==> src/rtl/fetch_pc_unit_pkg.sv <==
// Shared CPU constants for the fetch stage: reset vector, FSM encoding and
// word-alignment helper.
package fetch_pc_unit_pkg;

  localparam logic [31:0] RESET_PC_DEFAULT = 32'h4000_0000;

  typedef enum logic [1:0] {
    StBoot = 2'd0,
    StRun  = 2'd1,
    StPend = 2'd2
  } fetch_state_e;

  function automatic logic [31:0] word_align(input logic [31:0] addr);
    return addr & ~32'h3;
  endfunction

endpackage

==> src/rtl/fetch_pc_unit_incr.sv <==
// Adder pair for the fetch stage: next sequential fetch address and the
// link address of the instruction in decode.
module pc_incr (
  input  logic [31:0] pc_fetch_i,
  input  logic [31:0] pc_decode_i,
  output logic [31:0] fetch_plus4_o,
  output logic [31:0] decode_plus8_o
);

  // Both sums wrap modulo 2^32 by construction.
  assign fetch_plus4_o  = pc_fetch_i + 32'd4;
  assign decode_plus8_o = pc_decode_i + 32'd8;

endmodule

==> src/rtl/fetch_pc_unit.sv <==
// Fetch PC generation with one branch delay slot, stall hold, and a pending
// redirect slot for branches resolved while the pipeline is stalled.
module fetch_pc_unit
  import fetch_pc_unit_pkg::*;
#(
  parameter logic [31:0] RESET_PC = RESET_PC_DEFAULT
) (
  input  logic        clk,
  input  logic        rst_n,
  input  logic        stall,
  input  logic        take_branch,
  input  logic [31:0] branch_target,
  output logic [31:0] imem_addr,
  output logic        imem_en,
  output logic [31:0] pc_id,
  output logic [31:0] pc_id_plus8,
  output logic        valid_id,
  output logic        misalign
);

  fetch_state_e state_q, state_d;
  logic [31:0]  pc_q, pc_d;
  logic [31:0]  pend_q, pend_d;
  logic [31:0]  pc_id_q, pc_id_d;
  logic         valid_id_q, valid_id_d;
  logic         misalign_q, misalign_d;
  logic [31:0]  pc_plus4;
  logic         target_unaligned;

  pc_incr u_pc_incr (
    .pc_fetch_i     (pc_q),
    .pc_decode_i    (pc_id_q),
    .fetch_plus4_o  (pc_plus4),
    .decode_plus8_o (pc_id_plus8)
  );

  assign target_unaligned = |branch_target[1:0];

  // State register and datapath registers.
  always_ff @(posedge clk) begin
    if (!rst_n) begin
      state_q    <= StBoot;
      pc_q       <= RESET_PC;
      pend_q     <= '0;
      pc_id_q    <= '0;
      valid_id_q <= 1'b0;
      misalign_q <= 1'b0;
    end else begin
      state_q    <= state_d;
      pc_q       <= pc_d;
      pend_q     <= pend_d;
      pc_id_q    <= pc_id_d;
      valid_id_q <= valid_id_d;
      misalign_q <= misalign_d;
    end
  end

  always_comb begin
    state_d = state_q;
    case (state_q)
      StBoot:  state_d = StRun;
      StRun:   if (stall && take_branch) state_d = StPend;
      StPend:  if (!stall) state_d = StRun;
      default: state_d = StRun;
    endcase
  end

  // take_branch is ignored in StBoot and StPend: in StPend the held decode
  // stage keeps re-asserting the same branch that is already captured.
  always_comb begin
    pc_d       = pc_q;
    pend_d     = pend_q;
    pc_id_d    = pc_id_q;
    valid_id_d = valid_id_q;
    misalign_d = 1'b0;
    case (state_q)
      StBoot: begin
        if (!stall) begin
          pc_d       = pc_plus4;
          pc_id_d    = pc_q;
          valid_id_d = 1'b1;
        end
      end
      StRun: begin
        if (!stall) begin
          pc_d       = take_branch ? word_align(branch_target) : pc_plus4;
          pc_id_d    = pc_q;
          valid_id_d = 1'b1;
          misalign_d = take_branch && target_unaligned;
        end else if (take_branch) begin
          pend_d     = word_align(branch_target);
          misalign_d = target_unaligned;
        end
      end
      StPend: begin
        if (!stall) begin
          pc_d       = pend_q;
          pc_id_d    = pc_q;
          valid_id_d = 1'b1;
        end
      end
      default: ;
    endcase
  end

  assign imem_addr = pc_q;
  assign imem_en   = ~stall;
  assign pc_id     = pc_id_q;
  assign valid_id  = valid_id_q;
  assign misalign  = misalign_q;

endmodule

==> config.mk <==
export PLATFORM = asap7
export DESIGN_NAME = fetch_pc_unit
export DESIGN_NICKNAME = d
export VERILOG_FILES = /design/src/rtl/fetch_pc_unit_pkg.sv /design/src/rtl/fetch_pc_unit_incr.sv /design/src/rtl/fetch_pc_unit.sv
export SDC_FILE = /design/constraint.sdc
export NUM_CORES = 1
export LEC_CHECK = 0
export ABC_AREA = 0
export BUFFER_PORTS_ARGS = -buffer_cell BUFx2_ASAP7_75t_R
export CAP_MARGIN = 20
export CORE_ASPECT_RATIO = 1.4
export CORE_MARGIN = 1.5
export CORE_UTILIZATION = 45
export CORNER = WC
export CTS_CLUSTER_SIZE = 28
export DETAILED_ROUTE_END_ITERATION = 12
export PLACE_DENSITY = 0.69
export REMOVE_ABC_BUFFERS = 1
export SYNTH_ARGS = -nofsm -noshare
export SYNTH_HDL_FRONTEND = slang
export SYNTH_SLANG_ARGS = --single-unit
export TNS_END_PERCENT = 1
==> constraint.sdc <==
# times in ps, capacitances in fF
create_clock -name clk -period 870 [get_ports clk]
set_clock_uncertainty 20 [all_clocks]
set_input_delay 87 -clock clk [delete_from_list [all_inputs] [get_ports clk]]
set_output_delay 87 -clock clk [all_outputs]
set_load 5 [all_outputs]
==> results of run 1 <==
==> per-stage QoR <==
| stage | hold slack (ps) | power (mW) |
|---|---|---|
| after floorplan | 69.9 | 0.159 |
| after global placement | 82.3 | 0.174 |
| after detailed placement | 82.0 | 0.175 |
| after CTS | 13.4 | 0.241 |
| after global routing | 8.73 | 0.247 |
| final | 15.1 | 0.240 |
==> state kept, by name (all words and copies together) (netlist names) <==
signal	count
pc_id	30
state_q	2
imem_addr	30
pend_q	30
misalign	1
valid_id	1
==> cell usage in the layout (no fill, tap or decap), types with 8 or more instances in the layout <==
master	count
XNOR2x2	11
DFFHQNx1	94
OR2x2	9
BUFx4	9
AOI221x1	8
OA21x2	31
AND2x2	13
OAI21x1	20
OA211x2	73
AO32x1	11
BUFx2	132
NAND2x1	38
AND3x1	10
INVx1	101
OR3x1	29
AO21x1	42
OR4x1	17
OR5x1	10
AO221x1	13
==> worst paths after layout <==
| path | endpoint | from | depth (start not counted) | slack (ps) |
|---|---|---|---|---|
| hold / removal | misalign | branch_target[1] | 2 | 15 |
| setup / recovery | pc_id_plus8[28] | pc_id[3] | 6 | 135 |
| hold reg to reg | valid_id | valid_id | 2 | 82 |
| setup reg to reg | imem_addr[16] | state_q[1] | 6 | 297 |
==> synth_stat cells (all sizes together) <==
library cell	number	area share [%]
OR2	11	1.2
AO221	13	2.3
AND4	3	0.37
OR3	30	3.2
AO32	11	1.5
XNOR2	17	3.4
AOI211	1	0.21
AOI21	1	0.14
OAI21	20	2.8
NAND2	38	4.0
INV	101	5.3
XOR2	1	0.19
OA21	31	3.8
OA211	73	10
AND5	1	0.14
AO222	1	0.21
AND2	13	1.4
NOR2	2	0.21
AO21	43	4.5
AOI221	8	2.0
AO31	2	0.56
AOI22	5	0.88
BUF	130	12
OA222	4	0.84
DFFHQN	94	33
OAI22	1	0.18
TIELO	1	0.053
AO22	2	0.32
OR4	17	2.1
OR5	11	1.6
NOR3	4	0.77
AND3	10	1.1
==> routing by layer <==
metal	part of all wire [%]	vias up	GRT usage, %	wire length, µm
M5	4.5	0	2.77	83
M7	0	-	0	0
M2	37	3278	16.9	680
M1	-	2397	-	-
M4	7.5	93	1.91	139
M6	0	0	0	0
M3	51	366	17.0	949
==> final cells by class <==
cell class | count | area (µm²) | area share, %
flip-flops and latches | 94 | 27.4 | 30.7
clock buffers | 16 | 2.19 | 2.45
repair buffers | 134 | 9.84 | 11.0
tie cells | 6 | 0.262 | 0.294
inverters | 101 | 4.42 | 4.95
multi-input cells | 374 | 41.6 | 46.7
well taps | 118 | 3.44 | 3.86
==> power breakdown <==
part           switching [mW]  internal (mW)  leakage [nW]
clock network          0.0327         0.0369          39.8
logic                  0.0323         0.0236           791
registers             0.00607          0.108           255
==> logic make-up (layout without fill, tap and decap cells) <==
family	after synthesis	in the layout
AO/OA/AOI/OAI	216	216
XOR/XNOR	18	18
buffers and inverters	231	251
flip-flops	94	94
other	1	6
AND/OR/NAND/NOR	140	140
==> flow_summary_export.csv, run 1 <==
group,metric,value,unit
worst_setup_path,crit_family,"simple AND/OR/NAND/NOR gates",
cells_and_area,diodes,0,
worst_setup_path,crit_fanout,9,
run_status,outcome,"complete, no violations",
sta,period_share,84.5,%
worst_setup_path,cp.buffers_inverters,1,
worst_setup_path,slowest_stage,"DFFHQNx1",
die,die_h,19.1,µm
placement,post-place-ws,239,ps
sta,grt_setup_unrepaired,"no",
synth,synth_seq_area_share,33.0,%
detailed_routing,num_vias,6134,
synth,netlist_area,83.1,µm²
worst_setup_path,cp_data_arrival_time,628,ps
synth,ys_ff_latch,94,
placement,place_area,87.0,µm²
die,die_width,14.5,µm
pwr,ir_worst_vdd,0.000772,V
clock_tree,ctsHoldBuffers,0,
sta,fmaxAchievable,1.36,GHz
worst_setup_path,cp-start-kind,"register",
sta,slew_headroom,20.9,%
synth,synth_fa_ha_area_share,0,%
cells_and_area,finalNonFillerCells,843,
synth,yosysWarningCount,1,
detailed_routing,viasPerCell,7.28,
synth,synth_compound_area_share,30.5,%
grt,grt-ovfl-total,0,
synth,synth_comb_area_leader,"compound AO/OA/AOI/OAI gates",
cells_and_area,layout-drive-gt1-share,41.4,%
placement,gp_congestion,0.551,
sta,tns,0,ps
synth,ys_types,38,
clock_tree,cts_resized,0,
die,num_rows,59,
die,ios,135,
placement,dp_cells,827,
sta,min_period,735,ps
clock_tree,cts_inserted_buffers,9,
detailed_routing,ant_nets,0,
clock_tree,clkSinkCount,94,
sta,final_max_slew_viol_count,0,
clock_tree,clockRootBuffer,"BUFx4",
grt,grt_pass1_vias,5654,
cells_and_area,area.growth.synth_to_final,7.28,%
worst_setup_path,max_stage_delay,113,ps
worst_hold_path,hold_class,"input port to register",
worst_setup_path,end_kind,"output port",
grt,grt_usage,7.97,%
detailed_routing,drtIter0Drc,210,
grt,grt_max_degree,66,
detailed_routing,wl,1.85,mm
pwr,power.leakage,1090,nW
cells_and_area,final_util,48.9,%
clock_tree,clk_latency,95,ps
detailed_routing,post-route-drc-count,0,
sta,worst_pin_slew,253,ps
synth,syn_avg_cell_area,0.119,µm²
sta,hold_viol_final,0,
worst_setup_path,required,763,ps
pwr,p_per_area,2690,nW/µm²
clock_tree,cts_tree,"done",
placement,io_buffers,128,
synth,synthXorXnorAreaFrac,3.58,%
die,die_area,276,µm²
synth,synth_cells,700,
synth,yosys.area_share.simple,16.0,%
clock_tree,cts_buffer_depth,2,
worst_setup_path,crit_chain,"OR5x2, OR3x2, OR3x1, OR4x1, XNOR2x1, BUFx2",
job,drv_cap,0,
die,core-area,182,µm²
sta,setup_violations,0,
grt,grt_pass1_wl,2.88,mm
cells_and_area,n_fill_cell,959,
clock_tree,htree_levels,3,
detailed_routing,wl_per_cell,2.20,µm
cells_and_area,final_area,89.2,µm²
clock_tree,path_clk_slew,43,ps
die,floorplan.initialDensity,45.6,%
sta,setup_slack,135,ps
cells_and_area,fin_nets,756,
worst_setup_path,critPathKind,"register to output port",
detailed_routing,drt-pass1-iter-count,4,
placement,post-dp-hpwl,1.39,mm
clock_tree,cts_setup_buffers,0,
No activity file was read; power rests on OpenSTA's default activity.
==> run 2: changes to the inputs <==
Settings changed: ABC_AREA 0 to 1, PLACE_DENSITY 0.69 to 0.68.
Clock period 870 ps to 700 ps, I/O delays scaled along.
==> flow_summary_export.csv, run 2 <==
group,metric,value,unit
worst_setup_path,r2r_end,"pend_q[18]",
placement,post-place-ws,197,ps
die,die_width,14.9,µm
synth,postSynth.asyncResetShare,0,%
sta,slew_headroom,27.6,%
die,floorplan.initialDensity,45.7,%
synth,synth.most_common_cell,"OA21x2",
placement,io_buffers,128,
synth,ys_ff_latch,94,
detailed_routing,ant_nets,0,
worst_setup_path,crit_chain,"NOR2x2, NAND3x2, NOR2x2, NAND3x2, NOR2x2, AND2x2, NOR2x2, BUFx2",
synth,netlist.area_leader.share,30.7,%
detailed_routing,wl_per_cell,1.90,µm
sta,fmaxAchievable,1.63,GHz
pwr,power,0.295,mW
cells_and_area,final_util,52.5,%
cells_and_area,final_cell_mix,"BUFx2, OA21x2, INVx1, DFFHQNx1, NOR2x1",
clock_tree,cts_inserted_buffers,9,
pwr,ir_worst_vdd,0.000866,V
detailed_routing,num_vias,6440,
synth,ys_top_cells_by_area,"DFFHQNx1, OA21x2, NOR2x1",
synth,synth_cells,736,
cells_and_area,final_common_cell,"BUFx2",
pwr,combPwrFrac,27.9,%
cells_and_area,diodes,0,
synth,yosys-top-cells-count,"OA21x2, INVx1, DFFHQNx1, NOR2x1, NAND2x1",
detailed_routing,wl_m3,962,µm
synth,synth_top_area_cell,"DFFHQNx1",
die,die_h,19.7,µm
placement,post-dp-hpwl,1.48,mm
detailed_routing,post-route-drc-count,0,
cells_and_area,finalNonFillerCells,993,
sta,final_max_slew_viol_count,0,
worst_setup_path,critPathKind,"register to output port",
die,ios,135,
placement,gp_congestion,0.566,
placement,dp_cells,953,
grt,grt_usage,7.75,%
worst_setup_path,crit_top_cell,"NOR2x2",
clock_tree,ctsHoldBuffers,24,
worst_setup_path,critPathCapture,"pc_id_plus8[28]",
worst_hold_path,min_path_cells,3,
sta,setup_violations,0,
synth,synth_seq_area_share,30.7,%
pwr,p_int,0.196,mW
grt,grt_pass1_vias,6076,
sta,hold_viol_final,0,
sta,grt_setup_unrepaired,"no",
sta,setup_slack,88.0,ps
pwr,p_sw_share,33.4,%
clock_tree,path_clk_slew,43,ps
clock_tree,cts_tree,"done",
worst_setup_path,reg2reg_from,"state_q[1]",
clock_tree,cts_setup_buffers,0,
sta,tns,0,ps
detailed_routing,drt-pass1-iter-count,4,
worst_setup_path,cp_data_arrival_time,522,ps
worst_hold_path,hold_class,"input port to register",
worst_setup_path,required,610,ps
pwr,seqPwrFrac,48.0,%
run_status,outcome,"complete, no violations",
pwr,p_per_area,2870,nW/µm²
worst_setup_path,slowest_stage,"DFFHQNx1",
clock_tree,clkSinkCount,94,
detailed_routing,drtIter0Drc,170,
cells_and_area,fin_nets,902,
cells_and_area,area.growth.synth_to_final,15.0,%
pwr,p_sw,0.0985,mW
synth,netlist_area,89.4,µm²
pwr,power.leakage,1210,nW
worst_setup_path,cp-startpoint,"pc_id[3]",
clock_tree,cts_resized,0,
worst_setup_path,crit_family,"simple AND/OR/NAND/NOR gates",
worst_setup_path,max_stage_delay,109,ps
clock_tree,htree_levels,3,
worst_setup_path,reg2reg_slack,208,ps
synth,syn_avg_cell_area,0.121,µm²
detailed_routing,wl,1.89,mm
pwr,clkPwrFrac,24.1,%
cells_and_area,layout-drive-gt1-share,43.7,%
die,core-area,196,µm²
worst_setup_path,cp-start-kind,"register",
worst_setup_path,cp.buffers_inverters,1,
detailed_routing,viasPerCell,6.49,
worst_setup_path,end_kind,"output port",
clock_tree,clockRootBuffer,"BUFx4",
sta,worst_pin_slew,232,ps
worst_setup_path,crit_cells,8,
worst_setup_path,crit_fanout,8,
synth,yosysWarningCount,1,
clock_tree,cts_buffer_depth,2,
worst_setup_path,reg2regPathDepth,6,
synth,ys_types,34,
sta,period_share,87.4,%
sta,min_period,612,ps
die,die_area,293,µm²
grt,grt_max_degree,76,
synth,ys.flop_type,"DFFHQNx1",
detailed_routing,drt-m2-wl,704,µm
grt,grt-ovfl-total,0,
die,num_rows,61,
job,drv_cap,0,
grt,grt_pass1_wl,3.00,mm
detailed_routing,wl_m4,142,µm
clock_tree,clk_latency,99,ps
==> run 2: changes by cell type after synthesis, moves of 17 or more <==
cell / change
AOI21x1: +39
BUFx2: -92
NOR2x1: +77
OA211x2: -67
OA21x2: +78
OR3x1: -25
OR4x1: -17
XOR2x2: +19
==> run 2: layout make-up <==
class / instances / area (µm²)
Inverter: 110 / 5.04
Tap cell: 122 / 3.56
Multi-Input combinational cell: 486 / 53.1
Fill cell: 1119 / 92.9
Clock inverter: 4 / 0.350
Clock buffer: 12 / 1.31
Tie cell: 6 / 0.262
Timing Repair Buffer: 159 / 11.7
Sequential cell: 94 / 27.4
==> run 2: tightest hold or removal path, stage by stage <==
cell and delay, ps:
BUFx2 23, BUFx2 32, AND3x1 25
==> run 2: how the worst min path moves through the flow <==
| stage | end | from | slack, ps |
|---|---|---|---|
| after global placement | imem_addr[16] | pend_q[16] | 80 |
| final | state_q[1] | stall | 7 |
| after CTS | state_q[1] | stall | 4 |
| after global routing | pend_q[14] | branch_target[14] | 2 |
| after detailed placement | imem_addr[16] | pend_q[16] | 81 |
| after floorplan | state_q[1] | stall | 54 |
==> run 2: stage by stage <==
step	area, µm²	hold WS (ps)
4_1_cts	103	3.76
5_1_grt	103	1.52
3_3_place_gp	99.3	79.6
2_1_floorplan	85.8	53.9
6_report	103	6.52
3_5_place_dp	99.3	80.7
==> run 2: cells by family after synthesis <==
| group | share of synthesized area [%] |
|---|---|
| simple gates | 25.0 |
| flops | 30.7 |
| buf+inv | 9.87 |
| other cells | 0.0489 |
| xor+xnor | 3.59 |
| compound gates | 30.8 |
==> run 2: power by group through the flow <==
stage | sequential (mW) | combinational (mW) | clock (mW)
2_1_floorplan | 0.146 | 0.0615 | 0
3_3_place_gp | 0.147 | 0.0809 | 0
3_5_place_dp | 0.147 | 0.0812 | 0
4_1_cts | 0.142 | 0.0831 | 0.0725
5_1_grt | 0.142 | 0.0865 | 0.0758
6_report | 0.142 | 0.0823 | 0.0711
==> run 2: per-layer routing <==
layer / global-route usage [%] / share of wire (%)
M2: 16.3 / 37
M3: 16.9 / 51
M4: 1.95 / 7.5
M5: 2.26 / 4.0
M6: 0 / 0
M7: 0 / 0
==> run 3: changes to the inputs <==
Settings changed: CORE_UTILIZATION 45 to 40, PLACE_DENSITY 0.68 to unset.
==> flow_summary_export.csv, run 3 (same netlist as run 2, synthesis figures left out) <==
group,metric,value,unit
run_status,outcome,"complete, no violations",
cells_and_area,fin_nets,902,
worst_setup_path,end_kind,"output port",
detailed_routing,drt-pass1-iter-count,4,
detailed_routing,wl_per_cell,1.99,µm
detailed_routing,ant_nets,0,
clock_tree,htree_levels,3,
die,core-area,221,µm²
grt,grt_pass1_wl,3.13,mm
grt,grt_pass1_vias,6179,
sta,grt_setup_unrepaired,"no",
cells_and_area,final_common_cell,"BUFx2",
clock_tree,cts_tree,"done",
pwr,combPwrFrac,26.6,%
pwr,p_sw,0.0990,mW
detailed_routing,drtIter0Drc,170,
detailed_routing,wl,1.99,mm
pwr,seqPwrFrac,45.8,%
cells_and_area,final_area,103,µm²
detailed_routing,drt-m2-wl,769,µm
worst_setup_path,crit_family,"simple AND/OR/NAND/NOR gates",
worst_hold_path,hold_class,"input port to register",
cells_and_area,n_fill_cell,1247,
worst_setup_path,reg2regPathDepth,6,
placement,io_buffers,128,
die,ios,135,
worst_setup_path,cp-start-kind,"register",
placement,gp_congestion,0.561,
worst_setup_path,critPathKind,"register to output port",
clock_tree,clockRootBuffer,"BUFx4",
die,die_area,323,µm²
job,drv_cap,0,
worst_setup_path,slowest_stage,"DFFHQNx1",
worst_setup_path,max_stage_delay,109,ps
sta,period_share,87.3,%
clock_tree,clk_latency,99,ps
clock_tree,cts_buffer_depth,2,
sta,worst_pin_slew,208,ps
clock_tree,cts_inserted_buffers,9,
clock_tree,clkSinkCount,94,
die,die_h,20.7,µm
cells_and_area,final_cell_mix,"BUFx2, OA21x2, INVx1, DFFHQNx1, NOR2x1",
pwr,clkPwrFrac,27.6,%
sta,slew_headroom,35.0,%
worst_setup_path,crit_top_cell,"NOR2x2",
grt,grt_max_degree,76,
placement,place_area,99.5,µm²
worst_setup_path,cp.buffers_inverters,1,
worst_setup_path,crit_fanout,8,
detailed_routing,post-route-drc-count,0,
worst_setup_path,reg2reg_slack,206,ps
die,num_rows,65,
detailed_routing,wl_m4,115,µm
die,floorplan.initialDensity,40.5,%
sta,fmaxAchievable,1.64,GHz
pwr,ir_worst_vdd,0.00116,V
pwr,power,0.310,mW
sta,min_period,611,ps
grt,grt_usage,7.46,%
detailed_routing,num_vias,6436,
cells_and_area,layout-drive-gt1-share,43.7,%
detailed_routing,viasPerCell,6.44,
pwr,p_per_area,3000,nW/µm²
worst_setup_path,reg2reg_from,"state_q[1]",
pwr,p_int,0.209,mW
pwr,p_sw_share,32.0,%
cells_and_area,area.growth.synth_to_final,15.7,%
detailed_routing,wl_m3,1.02,mm
worst_setup_path,crit_chain,"NOR2x2, NAND3x2, NOR2x2, NAND3x2, NOR2x2, AND2x2, NOR2x2, BUFx2",
worst_setup_path,cp_data_arrival_time,521,ps
worst_hold_path,hold_end,"pend_q[13]",
clock_tree,path_clk_slew,45,ps
sta,hold_viol_final,0,
sta,setup_violations,0,
worst_setup_path,r2r_end,"pend_q[27]",
worst_setup_path,required,610,ps
clock_tree,cts_resized,0,
die,die_width,15.6,µm
cells_and_area,diodes,0,
sta,final_max_slew_viol_count,0,
pwr,power.leakage,1220,nW
grt,grt-ovfl-total,0,
placement,post-dp-hpwl,1.56,mm
worst_hold_path,hold_start,"branch_target[13]",
worst_hold_path,min_path_cells,3,
## run 3: metal layers
| metal | track usage (%) | share of wire (%) |
|---|---|---|
| M2 | 16.0 | 39 |
| M3 | 16.0 | 52 |
| M4 | 1.45 | 5.8 |
| M5 | 2.48 | 3.9 |
| M6 | 0 | 0 |
| M7 | 0 | 0 |
## run 3: power by group through the flow
stage / sequential [mW] / combinational, mW / clock, mW
after global placement: 0.147 / 0.0812 / 0
after CTS: 0.142 / 0.0833 / 0.0872
after detailed placement: 0.147 / 0.0813 / 0
after global routing: 0.142 / 0.0866 / 0.0905
after floorplan: 0.146 / 0.0615 / 0
final: 0.142 / 0.0824 / 0.0855
## run 3: worst max path at each step
stage / from / endpoint / slack, ps / depth (start not counted)
after floorplan: state_q[1] / imem_addr[6] / -305 / 5
after global placement: pc_id[3] / pc_id_plus8[28] / 201 / 8
after detailed placement: pc_id[3] / pc_id_plus8[29] / 196 / 8
after CTS: pc_id[3] / pc_id_plus8[29] / 82 / 8
after global routing: pc_id[3] / pc_id_plus8[28] / 62 / 8
final: pc_id[3] / pc_id_plus8[29] / 89 / 8
## run 3: layout make-up
cell class	count	area (µm²)	area share [%]
multi-input cells	486	53.1	51.4
flip-flops and latches	94	27.4	26.5
repair buffers	159	11.7	11.3
inverters	110	5.04	4.88
well taps	130	3.79	3.67
clock buffers	11	1.79	1.74
clock inverters	4	0.292	0.282
tie cells	6	0.262	0.254
## run 3: what timing repair did
| item | CTS | global route |
|---|---|---|
| setup buffers | 0 | 0 |
| hold endpoints to repair | 38 | 0 |
| hold buffers | 24 | 0 |
## run 3: stage by stage
step	hold slack (ps)	util [%]	setup TNS, ps	cells	setup slack, ps
2_1_floorplan	53.9	-	-9489	696	-305
3_3_place_gp	79.9	45.1	0	961	201
3_5_place_dp	79.8	45.1	0	961	196
4_1_cts	4.90	46.8	0	1000	82.4
5_1_grt	2.62	46.8	0	1000	61.6
6_report	7.70	46.8	0	1000	88.9
## run 3: worst min-delay path, stage by stage
cell,delay [ps]
BUFx2,26
AO21x1,30
AND2x2,27
